### src/rtl/rf_write_arbiter.sv
// rf_write_arbiter: two-requester write arbiter in front of a register-file write port.
// After reset, or on clear_i, it walks every register address and writes zero (busy_o high).
// After that it grants one requester per cycle, alternating when both are valid.
// A grant is registered onto the write port one cycle later.
//
// Ports:
//   clk, reset        single clock, synchronous active-high reset
//   clear_i           restart the zeroing sweep (honoured only while arbitrating)
//   reqN_valid_i      requester N has a write pending
//   reqN_addr_i       requester N destination register
//   reqN_data_i       requester N write data
//   reqN_ready_o      requester N accepted this cycle (combinational on valid)
//   Reg_Write_o       registered register-file write enable
//   Write_Register_o  registered register-file write address
//   Write_Data_o      registered register-file write data
//   busy_o            zeroing sweep in progress
module rf_write_arbiter #(
  parameter int unsigned WD  = 32,
  parameter int unsigned SEL = 5
) (
  input  logic           clk,
  input  logic           reset,
  input  logic           clear_i,
  input  logic           req0_valid_i,
  input  logic [SEL-1:0] req0_addr_i,
  input  logic [WD-1:0]  req0_data_i,
  output logic           req0_ready_o,
  input  logic           req1_valid_i,
  input  logic [SEL-1:0] req1_addr_i,
  input  logic [WD-1:0]  req1_data_i,
  output logic           req1_ready_o,
  output logic           Reg_Write_o,
  output logic [SEL-1:0] Write_Register_o,
  output logic [WD-1:0]  Write_Data_o,
  output logic           busy_o
);

  typedef enum logic [0:0] {StInit, StArb} state_e;

  localparam logic [SEL-1:0] IdxLast = {SEL{1'b1}};

  state_e         state_q, state_d;
  logic [SEL-1:0] idx_q, idx_d;
  // 1 means requester 1 was granted most recently, so requester 0 wins the next tie.
  logic           last_grant_q, last_grant_d;
  logic           reg_write_q, reg_write_d;
  logic [SEL-1:0] wr_addr_q, wr_addr_d;
  logic [WD-1:0]  wr_data_q, wr_data_d;

  logic arb_open;
  logic grant0, grant1;

  // Clear beats any grant; reset also masks grants since the handshake would be dropped.
  assign arb_open = (state_q == StArb) && !clear_i && !reset;
  assign grant0   = arb_open && req0_valid_i && (!req1_valid_i || last_grant_q);
  assign grant1   = arb_open && req1_valid_i && (!req0_valid_i || !last_grant_q);

  assign req0_ready_o     = grant0;
  assign req1_ready_o     = grant1;
  assign busy_o           = (state_q == StInit);
  assign Reg_Write_o      = reg_write_q;
  assign Write_Register_o = wr_addr_q;
  assign Write_Data_o     = wr_data_q;

  always_comb begin
    state_d      = state_q;
    idx_d        = idx_q;
    last_grant_d = last_grant_q;
    reg_write_d  = 1'b0;
    wr_addr_d    = wr_addr_q;
    wr_data_d    = wr_data_q;
    case (state_q)
      StInit: begin
        // clear_i is deliberately ignored here: the sweep neither restarts nor extends.
        reg_write_d = 1'b1;
        wr_addr_d   = idx_q;
        wr_data_d   = '0;
        idx_d       = idx_q + 1'b1;
        if (idx_q == IdxLast) begin
          state_d = StArb;
        end
      end
      StArb: begin
        if (clear_i) begin
          state_d = StInit;
          idx_d   = '0;
        end else if (grant0) begin
          last_grant_d = 1'b0;
          // Register 0 is hard-wired: accept the write but never issue it.
          if (req0_addr_i != '0) begin
            reg_write_d = 1'b1;
            wr_addr_d   = req0_addr_i;
            wr_data_d   = req0_data_i;
          end
        end else if (grant1) begin
          last_grant_d = 1'b1;
          if (req1_addr_i != '0) begin
            reg_write_d = 1'b1;
            wr_addr_d   = req1_addr_i;
            wr_data_d   = req1_data_i;
          end
        end
      end
      default: begin
        state_d = StInit;
        idx_d   = '0;
      end
    endcase
  end

  always_ff @(posedge clk) begin
    if (reset) begin
      state_q      <= StInit;
      idx_q        <= '0;
      last_grant_q <= 1'b1;
      reg_write_q  <= 1'b0;
      wr_addr_q    <= '0;
      wr_data_q    <= '0;
    end else begin
      state_q      <= state_d;
      idx_q        <= idx_d;
      last_grant_q <= last_grant_d;
      reg_write_q  <= reg_write_d;
      wr_addr_q    <= wr_addr_d;
      wr_data_q    <= wr_data_d;
    end
  end

endmodule

### config.mk
export PLATFORM = ihp-sg13g2
export DESIGN_NAME = rf_write_arbiter
export DESIGN_NICKNAME = d
export VERILOG_FILES = /design/src/rtl/rf_write_arbiter.sv
export SDC_FILE = /design/constraint.sdc
export NUM_CORES = 1
export LEC_CHECK = 0
export ABC_AREA = 0
export BUFFER_PORTS_ARGS = -buffer_cell sg13g2_buf_4
export CAP_MARGIN = 5
export CORE_MARGIN = 24
export CORE_UTILIZATION = 54
export CTS_CLUSTER_DIAMETER = 150
export DETAILED_ROUTE_END_ITERATION = 16
export PLACE_DENSITY_LB_ADDON = 0.25
export SLEW_MARGIN = 15
export SYNTH_ARGS = -nofsm -noshare
export SYNTH_HDL_FRONTEND = slang
export SYNTH_SLANG_ARGS = --single-unit
### constraint.sdc
create_clock -name clk -period 2.7 [get_ports clk]
set_input_delay 0.135 -clock clk [delete_from_list [all_inputs] [get_ports clk]]
set_output_delay 0.135 -clock clk [all_outputs]
set_load 0.02 [all_outputs]
==> results of run 1 <==
[cell type report]
type | count | share of cell area
Multi-Input combinational cell | 226 | 0.3347
Sequential cell | 45 | 0.3135
Timing Repair Buffer | 152 | 0.2797
Tie cell | 45 | 0.04645
Clock buffer | 9 | 0.01858
Inverter | 6 | 0.004645
Clock inverter | 3 | 0.002323
[final timing paths]
| kind | startpoint | endpoint | depth (start not counted) |
|---|---|---|---|
| worst max-delay path | state_q | Write_Data_o[18] | 10 |
| worst min-delay path | reset | state_q | 2 |
| worst max register to register | state_q | Write_Data_o[18] | 10 |
| worst min register to register | idx_q[4] | idx_q[4] | 2 |
[cells in the mapped netlist, drive strengths merged (3+ instances only)]
master  count  area share
mux2       37        0.14
buf        23       0.063
inv         6      0.0067
nor4        8       0.020
dfrbpq     45        0.45
nor2       10       0.015
o21ai       3      0.0055
nand2      34       0.050
nand3       3      0.0055
nor3        8       0.015
nand2b     33       0.062
nor2b      45       0.083
a21oi      40       0.074
[registers in the layout, summed over array words and instances (netlist names)]
register          cells
Reg_Write_o           1
Write_Register_o      5
idx_q                 5
last_grant_q          1
state_q               1
Write_Data_o         32
[metrics by stage]
step	utilization	hold slack (ns)
finish	0.8154	0.06063
global placement	0.7984	0.2951
detailed placement	0.7984	0.2968
CTS	0.8154	0.05376
global route	0.8154	0.04604
floorplan	-	0.2922
[placed cells by master (no fill, tap or decap), drive strengths merged]
cell    netlist  layout
nand2        34      34
buf          23     161
o21ai         3       3
mux2         37      37
a21oi        40      40
nor2         10      10
nand3         3       3
nand3b        1       1
and2          1       1
nor4          8       8
a22oi         1       1
dfrbpq       45      45
or4           1       1
nand2b       33      33
inv           6       9
tiehi         1      45
nor2b        45      45
nor3          8       8
a221oi        1       1
[worst max-delay path, cell delays in order (launching register included)]
cell and delay (ns):
dfrbpq_1 0.20, nand2b_2 0.08, nor4_2 0.17, buf_1 0.19, buf_1 0.18, buf_1 0.14, buf_1 0.16, buf_1 0.18
nand2b_1 0.10, a21oi_1 0.06, mux2_1 0.13
[per-layer routing]
metal	wire length, um	GRT usage	part of all wire	vias to the layer above
Metal1	-	-	-	1358
Metal2	6640	0.2202	0.56	1099
Metal3	4840	0.1161	0.41	62
Metal4	309	0.0002291	0.026	2
Metal5	15	0	0.0013	-
[power by group]
group          switching, mW  internal, mW
Sequential           0.00352         0.903
Combinational         0.0365        0.0656
Clock                  0.139         0.126
Total                  0.179          1.09
[cells by family after synthesis]
logic type             Yosys count
and+or+nand+nor                144
DFF                             45
AOI/OAI and AO/OA               45
buffers and inverters           29
other                            1
muxes                           37
==> summary.md, run 1 <==
| Metric | Value |
|---|---|
| Final Hold Violating Endpoints | 0 |
| Tot Pwr | 1.274 mW |
| XOR/XNOR share of the synthesized area | 0 |
| Final Non-Filler Cells | 486 |
| Tmin final | 1.714 ns |
| Post-Synthesis Cells | 301 |
| Multiplexer area fraction after synthesis | 0.1368 |
| Synth-to-layout area growth | 43.31% |
| Peak Freq | 0.5834 GHz |
| Worst path required time | 2.80 ns |
| Clk root buf | buf_4 |
| Die Span X | 143.3 um |
| Peak VDD IR | 1.234 mV |
| GRT Total Usage | 0.08104 |
| Post-CTS Setup Bufs | 0 |
| Std cell rows | 24 |
| Routed len/inst | 24.29 um |
| Via/cell ratio | 5.187 |
| Hold Buf Count CTS | 0 |
| Skew final | 0.003956 ns |
| Routed wire length | 11.81 mm |
| DRT Pass-1 Iters | 4 |
| IO Count | 120 |
| Cell area after synthesis | 4906 sq um |
| Post_cts resized | 0 |
| Post-synthesis compound-gate area fraction | 0.08468 |
| Core box area | 8622 sq um |
| Hold crit path type | in2reg |
| Setup-failing EPs final | 0 |
| PD cells | 181.2 nW/um^2 |
| Port Buffers | 119 |
| RSZ-0062 raised after global routing | false |
| Clock Path Buffers | 2 |
| GPL Wtd Cong | 0.5403 |
| Post-Syn Area per Cell | 16.30 sq um |
| TAP cells | 0 |
| Largest family of logic cells by synthesized area | simple AND/OR/NAND/NOR gates |
| TritonCTS clock tree | built |
| Die footprint | 20540 sq um |
| Worst endpoint data arrival time | 1.82 ns |
| Worst slack at placement | 0.9318 ns |
| CP Launch Type | flip-flop |
| Slew Limit Fails | 0 |
| Antenna diode count | 0 |
| Hpwl dp | 10.33 mm |
| Fillers | 366 |
| Crit share post-route | 0.6348 |
| Iter 0 DRT Violations | 148 |
| # nets final | 564 |
| Status | completed |
| Max-cap viol count | 0 |
| Worst-Skew Late Latency | 0.22 ns |
| Clock Sinks | 45 |
| Sequential cell area | 2205 sq um |
| Vias in the first global route | 2661 |
| Largest net degree at the start of global routing | 9 |
| Multi-input gate area | 2353 sq um |
| First-pass GRT wire length | 18.06 mm |
| CP endpoint kind | flip-flop |
| Final WS setup | 0.9860 ns |
| Slew Limit Headroom | 0.8718 |
| R2R setup slack | 0.99 ns |
| Register area share after synthesis | 0.4493 |
| Clock transition at path regs | 0.05 ns |
| Placed cells | 474 |
| Fin area | 7031 sq um |
| Sum Neg Setup Slack | 0 ns |
| Area post-placement | 6884 sq um |
| DRC Markers | 0 |
| H-tree Lvls | 3 |
| Critical path peak fanout | 8 |
| Synth Flop Type | dfrbpq_1 |
| Initial antenna violation count | 0 |
| Share of layout cells above drive strength 1 | 0.2675 |
| Library cells used by synthesis | 25 |
| Total grt overflow | 0 |
| Starting Density | 0.5690 |
| Area share of and/or/nand/nor cells after synthesis | 0.2581 |
| P_leak | 154.4 nW |
| Kind of critical path | reg2reg |
| Die Span Y | 143.3 um |
| Number of synthesized register bits | 45 |
| Worst-Margin Slew | 0.3215 ns |
| CTS Buf Count | 9 |
| Routed Antenna Nets | 0 |
| Via Count | 2521 |
| Synth warn | 1 |
| Max-fanout violation count | 0 |
(Power assumes the default switching activity.)
==> run 2: changes to the inputs <==
Settings changed: ABC_AREA 0 to 1, CORE_UTILIZATION 54 to 52.
Clock period 2.7 ns to 1.65 ns, I/O delays scaled along.
==> summary.md, run 2 <==
| Metric | Value |
|---|---|
| Setup-failing EPs final | 0 (unchanged) |
| Synth top area share | 0.3894 (-0.05991) |
| RSZ-0062 raised after global routing | false |
| Most common cell in the netlist | nand2_1 |
| Worst-Margin Slew | 0.2303 ns (-0.09122 ns) |
| Synth Flop Type | dfrbpq_1 |
| Routed len/inst | 22.70 um (-6.6%) |
| Critical path peak fanout | 8 (unchanged) |
| Clock Path Buffers | 2 (unchanged) |
| Synth-to-layout area growth | 38.04% |
| Die Span X | 152.3 um (+6.3%) |
| Post-Syn Area per Cell | 13.41 sq um (-18%) |
| Max reg flops | 32 (unchanged) |
| Worst-Skew Late Latency | 0.23 ns (about the same) |
| Worst endpoint data arrival time | 1.60 ns (-0.22 ns) |
| Kind of critical path | in2reg |
| H-tree Lvls | 3 (unchanged) |
| Iter 0 DRT Violations | 179 (+21%) |
| Hold crit path type | in2reg |
| Layout Utilization | 0.7634 (-0.05206) |
| TAP cells | 0 (unchanged) |
| CP Launch Type | input port |
| GRT Total Usage | 0.08138 (+0.0003420) |
| Register area share after synthesis | 0.3894 (-0.05991) |
| P_leak | 207.4 nW (+34%) |
| Routed wire length | 13.87 mm (+17%) |
| Status | completed |
| Port Buffers | 119 (unchanged) |
| Die Span Y | 152.3 um (+6.3%) |
| Most frequent cells in the layout | 128 x buf_4, 89 x nand2_1, 52 x nand2b_1 |
| Slew Limit Headroom | 0.9081 (+0.03638) |
| Crit share post-route | 0.9021 |
| Share of layout cells above drive strength 1 | 0.2848 (+0.01729) |
| Peak Freq | 0.6719 GHz |
| Share of power burned in registers | 0.689 (-0.023) |
| Sw Share | 0.1542 (+0.01346) |
| Cell area after synthesis | 5661 sq um (+15%) |
| IO Count | 120 (unchanged) |
| Combinational power share | 0.100 (+0.020) |
| GPL Wtd Cong | 0.5639 (+4.4%) |
| CP most frequent cell | nand2_1 |
| Antenna diode count | 0 (unchanged) |
| Hpwl dp | 11.91 mm (+15%) |
| First-pass GRT wire length | 21.36 mm (+18%) |
| Slowest stage delay, CP | 0.36 ns (+0.16 ns) |
| Core box area | 10240 sq um (+19%) |
| Max-cap viol count | 0 (unchanged) |
| Largest net degree at the start of global routing | 9 (unchanged) |
| # nets final | 689 (+22%) |
| CTS Buf Count | 9 (unchanged) |
| DRT Pass-1 Iters | 4 (unchanged) |
| Sum Neg Setup Slack | 0 ns (unchanged) |
| Synth warn | 1 (unchanged) |
| Switch Pwr | 331.4 uW (+85%) |
| Post_cts resized | 0 (unchanged) |
| Skew final | 0.006526 ns (+0.002570 ns) |
| Via Count | 3028 (+20%) |
| Max-fanout violation count | 0 (unchanged) |
| Slew Limit Fails | 0 (unchanged) |
| Library cells used by synthesis | 23 (-8.0%) |
| Post-Synthesis Cells | 422 (+40%) |
| Via/cell ratio | 4.956 (-4.5%) |
| Vias in the first global route | 3120 (+17%) |
| Peak VDD IR | 13.87 mV (+1000%) |
| Clock Sinks | 45 (unchanged) |
| Internal power | 1.818 mW (+66%) |
| CP endpoint kind | flip-flop |
| Worst path required time | 1.77 ns (-1.03 ns) |
| TritonCTS clock tree | built |
| Total grt overflow | 0 (unchanged) |
| Largest cells by area after synthesis | dfrbpq_1 39%, nand2_1 11%, nand2b_1 8.3% |
| Die footprint | 23210 sq um (+13%) |
| Tmin final | 1.488 ns |
| PD cells | 275.0 nW/um^2 (+52%) |
| Most common cell after layout, fill and taps aside | buf_4 |
| Starting Density | 0.5530 (-0.01603) |
| Clk network pwr share | 0.211 (+0.003) |
| Synth area leader | dfrbpq_1 |
| Number of synthesized register bits | 45 (unchanged) |
| Routed Antenna Nets | 0 (unchanged) |
| Final Hold Violating Endpoints | 0 (unchanged) |
| Most frequent cells after synthesis | 89 x nand2_1, 52 x nand2b_1, 45 x dfrbpq_1 |
| Initial antenna violation count | 0 (unchanged) |
| Crit-path slowest cell | dlygate4sd3_1 |
| Clk root buf | buf_4 |
| DRC Markers | 0 (unchanged) |
| Clock transition at path regs | 0.05 ns (about the same) |
| CP cell instances | dlygate4sd3_1 -> buf_4 -> nor3_2 -> buf_1 -> nand2_1 -> nor2_1 -> nor2_1 -> nor2_2 -> buf_1 -> nand2_1 -> nand2_1 -> nor2b_1 |
| Std cell rows | 26 (+8.3%) |
==> run 2: metal layers <==
layer | vias up | routed length, um | track usage
Metal5 | - | 0 | 0
Metal4 | 0 | 420 | 0.004240
Metal3 | 53 | 5587 | 0.1161
Metal2 | 1292 | 7860 | 0.2174
Metal1 | 1683 | - | -
==> run 2: power by group through the flow <==
stage | combinational (mW) | sequential, mW | clock [mW]
finish | 0.215 | 1.48 | 0.453
global route | 0.232 | 1.48 | 0.513
CTS | 0.211 | 1.48 | 0.470
detailed placement | 0.210 | 1.50 | 0
global placement | 0.206 | 1.50 | 0
floorplan | 0.0826 | 1.50 | 0
==> run 2: cells by family after synthesis <==
kind of cell / count (synthesis) / share of synthesized area
DFF: 45 / 0.3894
xor gates and xnor gates: 1 / 0.002564
AOI/OAI and AO/OA: 13 / 0.02146
other: 1 / 0.001282
and+or+nand+nor: 305 / 0.4930
buffers and inverters: 57 / 0.09231
==> run 2: final timing paths <==
| check | depth (start not counted) | to | from | slack, ns |
|---|---|---|---|---|
| setup / recovery | 12 | Write_Data_o[28] | reset | 0.16 |
| hold reg to reg | 2 | idx_q[3] | idx_q[3] | 0.32 |
| setup reg to reg | 11 | Write_Data_o[28] | state_q | 0.21 |
| hold / removal | 4 | state_q | clear_i | 0.11 |
==> run 2: what timing repair did <==
item                      CTS  global route
setup buffers               0             0
hold buffers                0             1
hold endpoints to repair    0             3
==> run 2: layout make-up <==
cell class,instances,area [sq um]
Timing Repair Buffer,162,2052
Clock inverter,3,16.33
Clock buffer,9,130.6
Multi-Input combinational cell,319,2927
Tie cell,45,326.6
Fill cell,474,2422
Inverter,28,157.9
Sequential cell,45,2205
==> run 2: worst max-delay path: cells and delay by family <==
family	cells	cell delay (ns)
buffers and inverters	4	0.86
and+or+nand+nor	8	0.65
==> run 2: metrics by stage <==
step	hold WS (ns)	std cells	total power [mW]	setup WS (ns)	area, sq um
after floorplan	0.1384	466	1.585	0.4938	5980
after global placement	0.2511	598	1.707	0.3075	7651
after detailed placement	0.2504	598	1.711	0.2195	7651
after CTS	0.0002490	610	2.162	0.2044	7798
after global routing	0.1070	611	2.224	0.01944	7815
final	0.1130	611	2.149	0.1616	7815
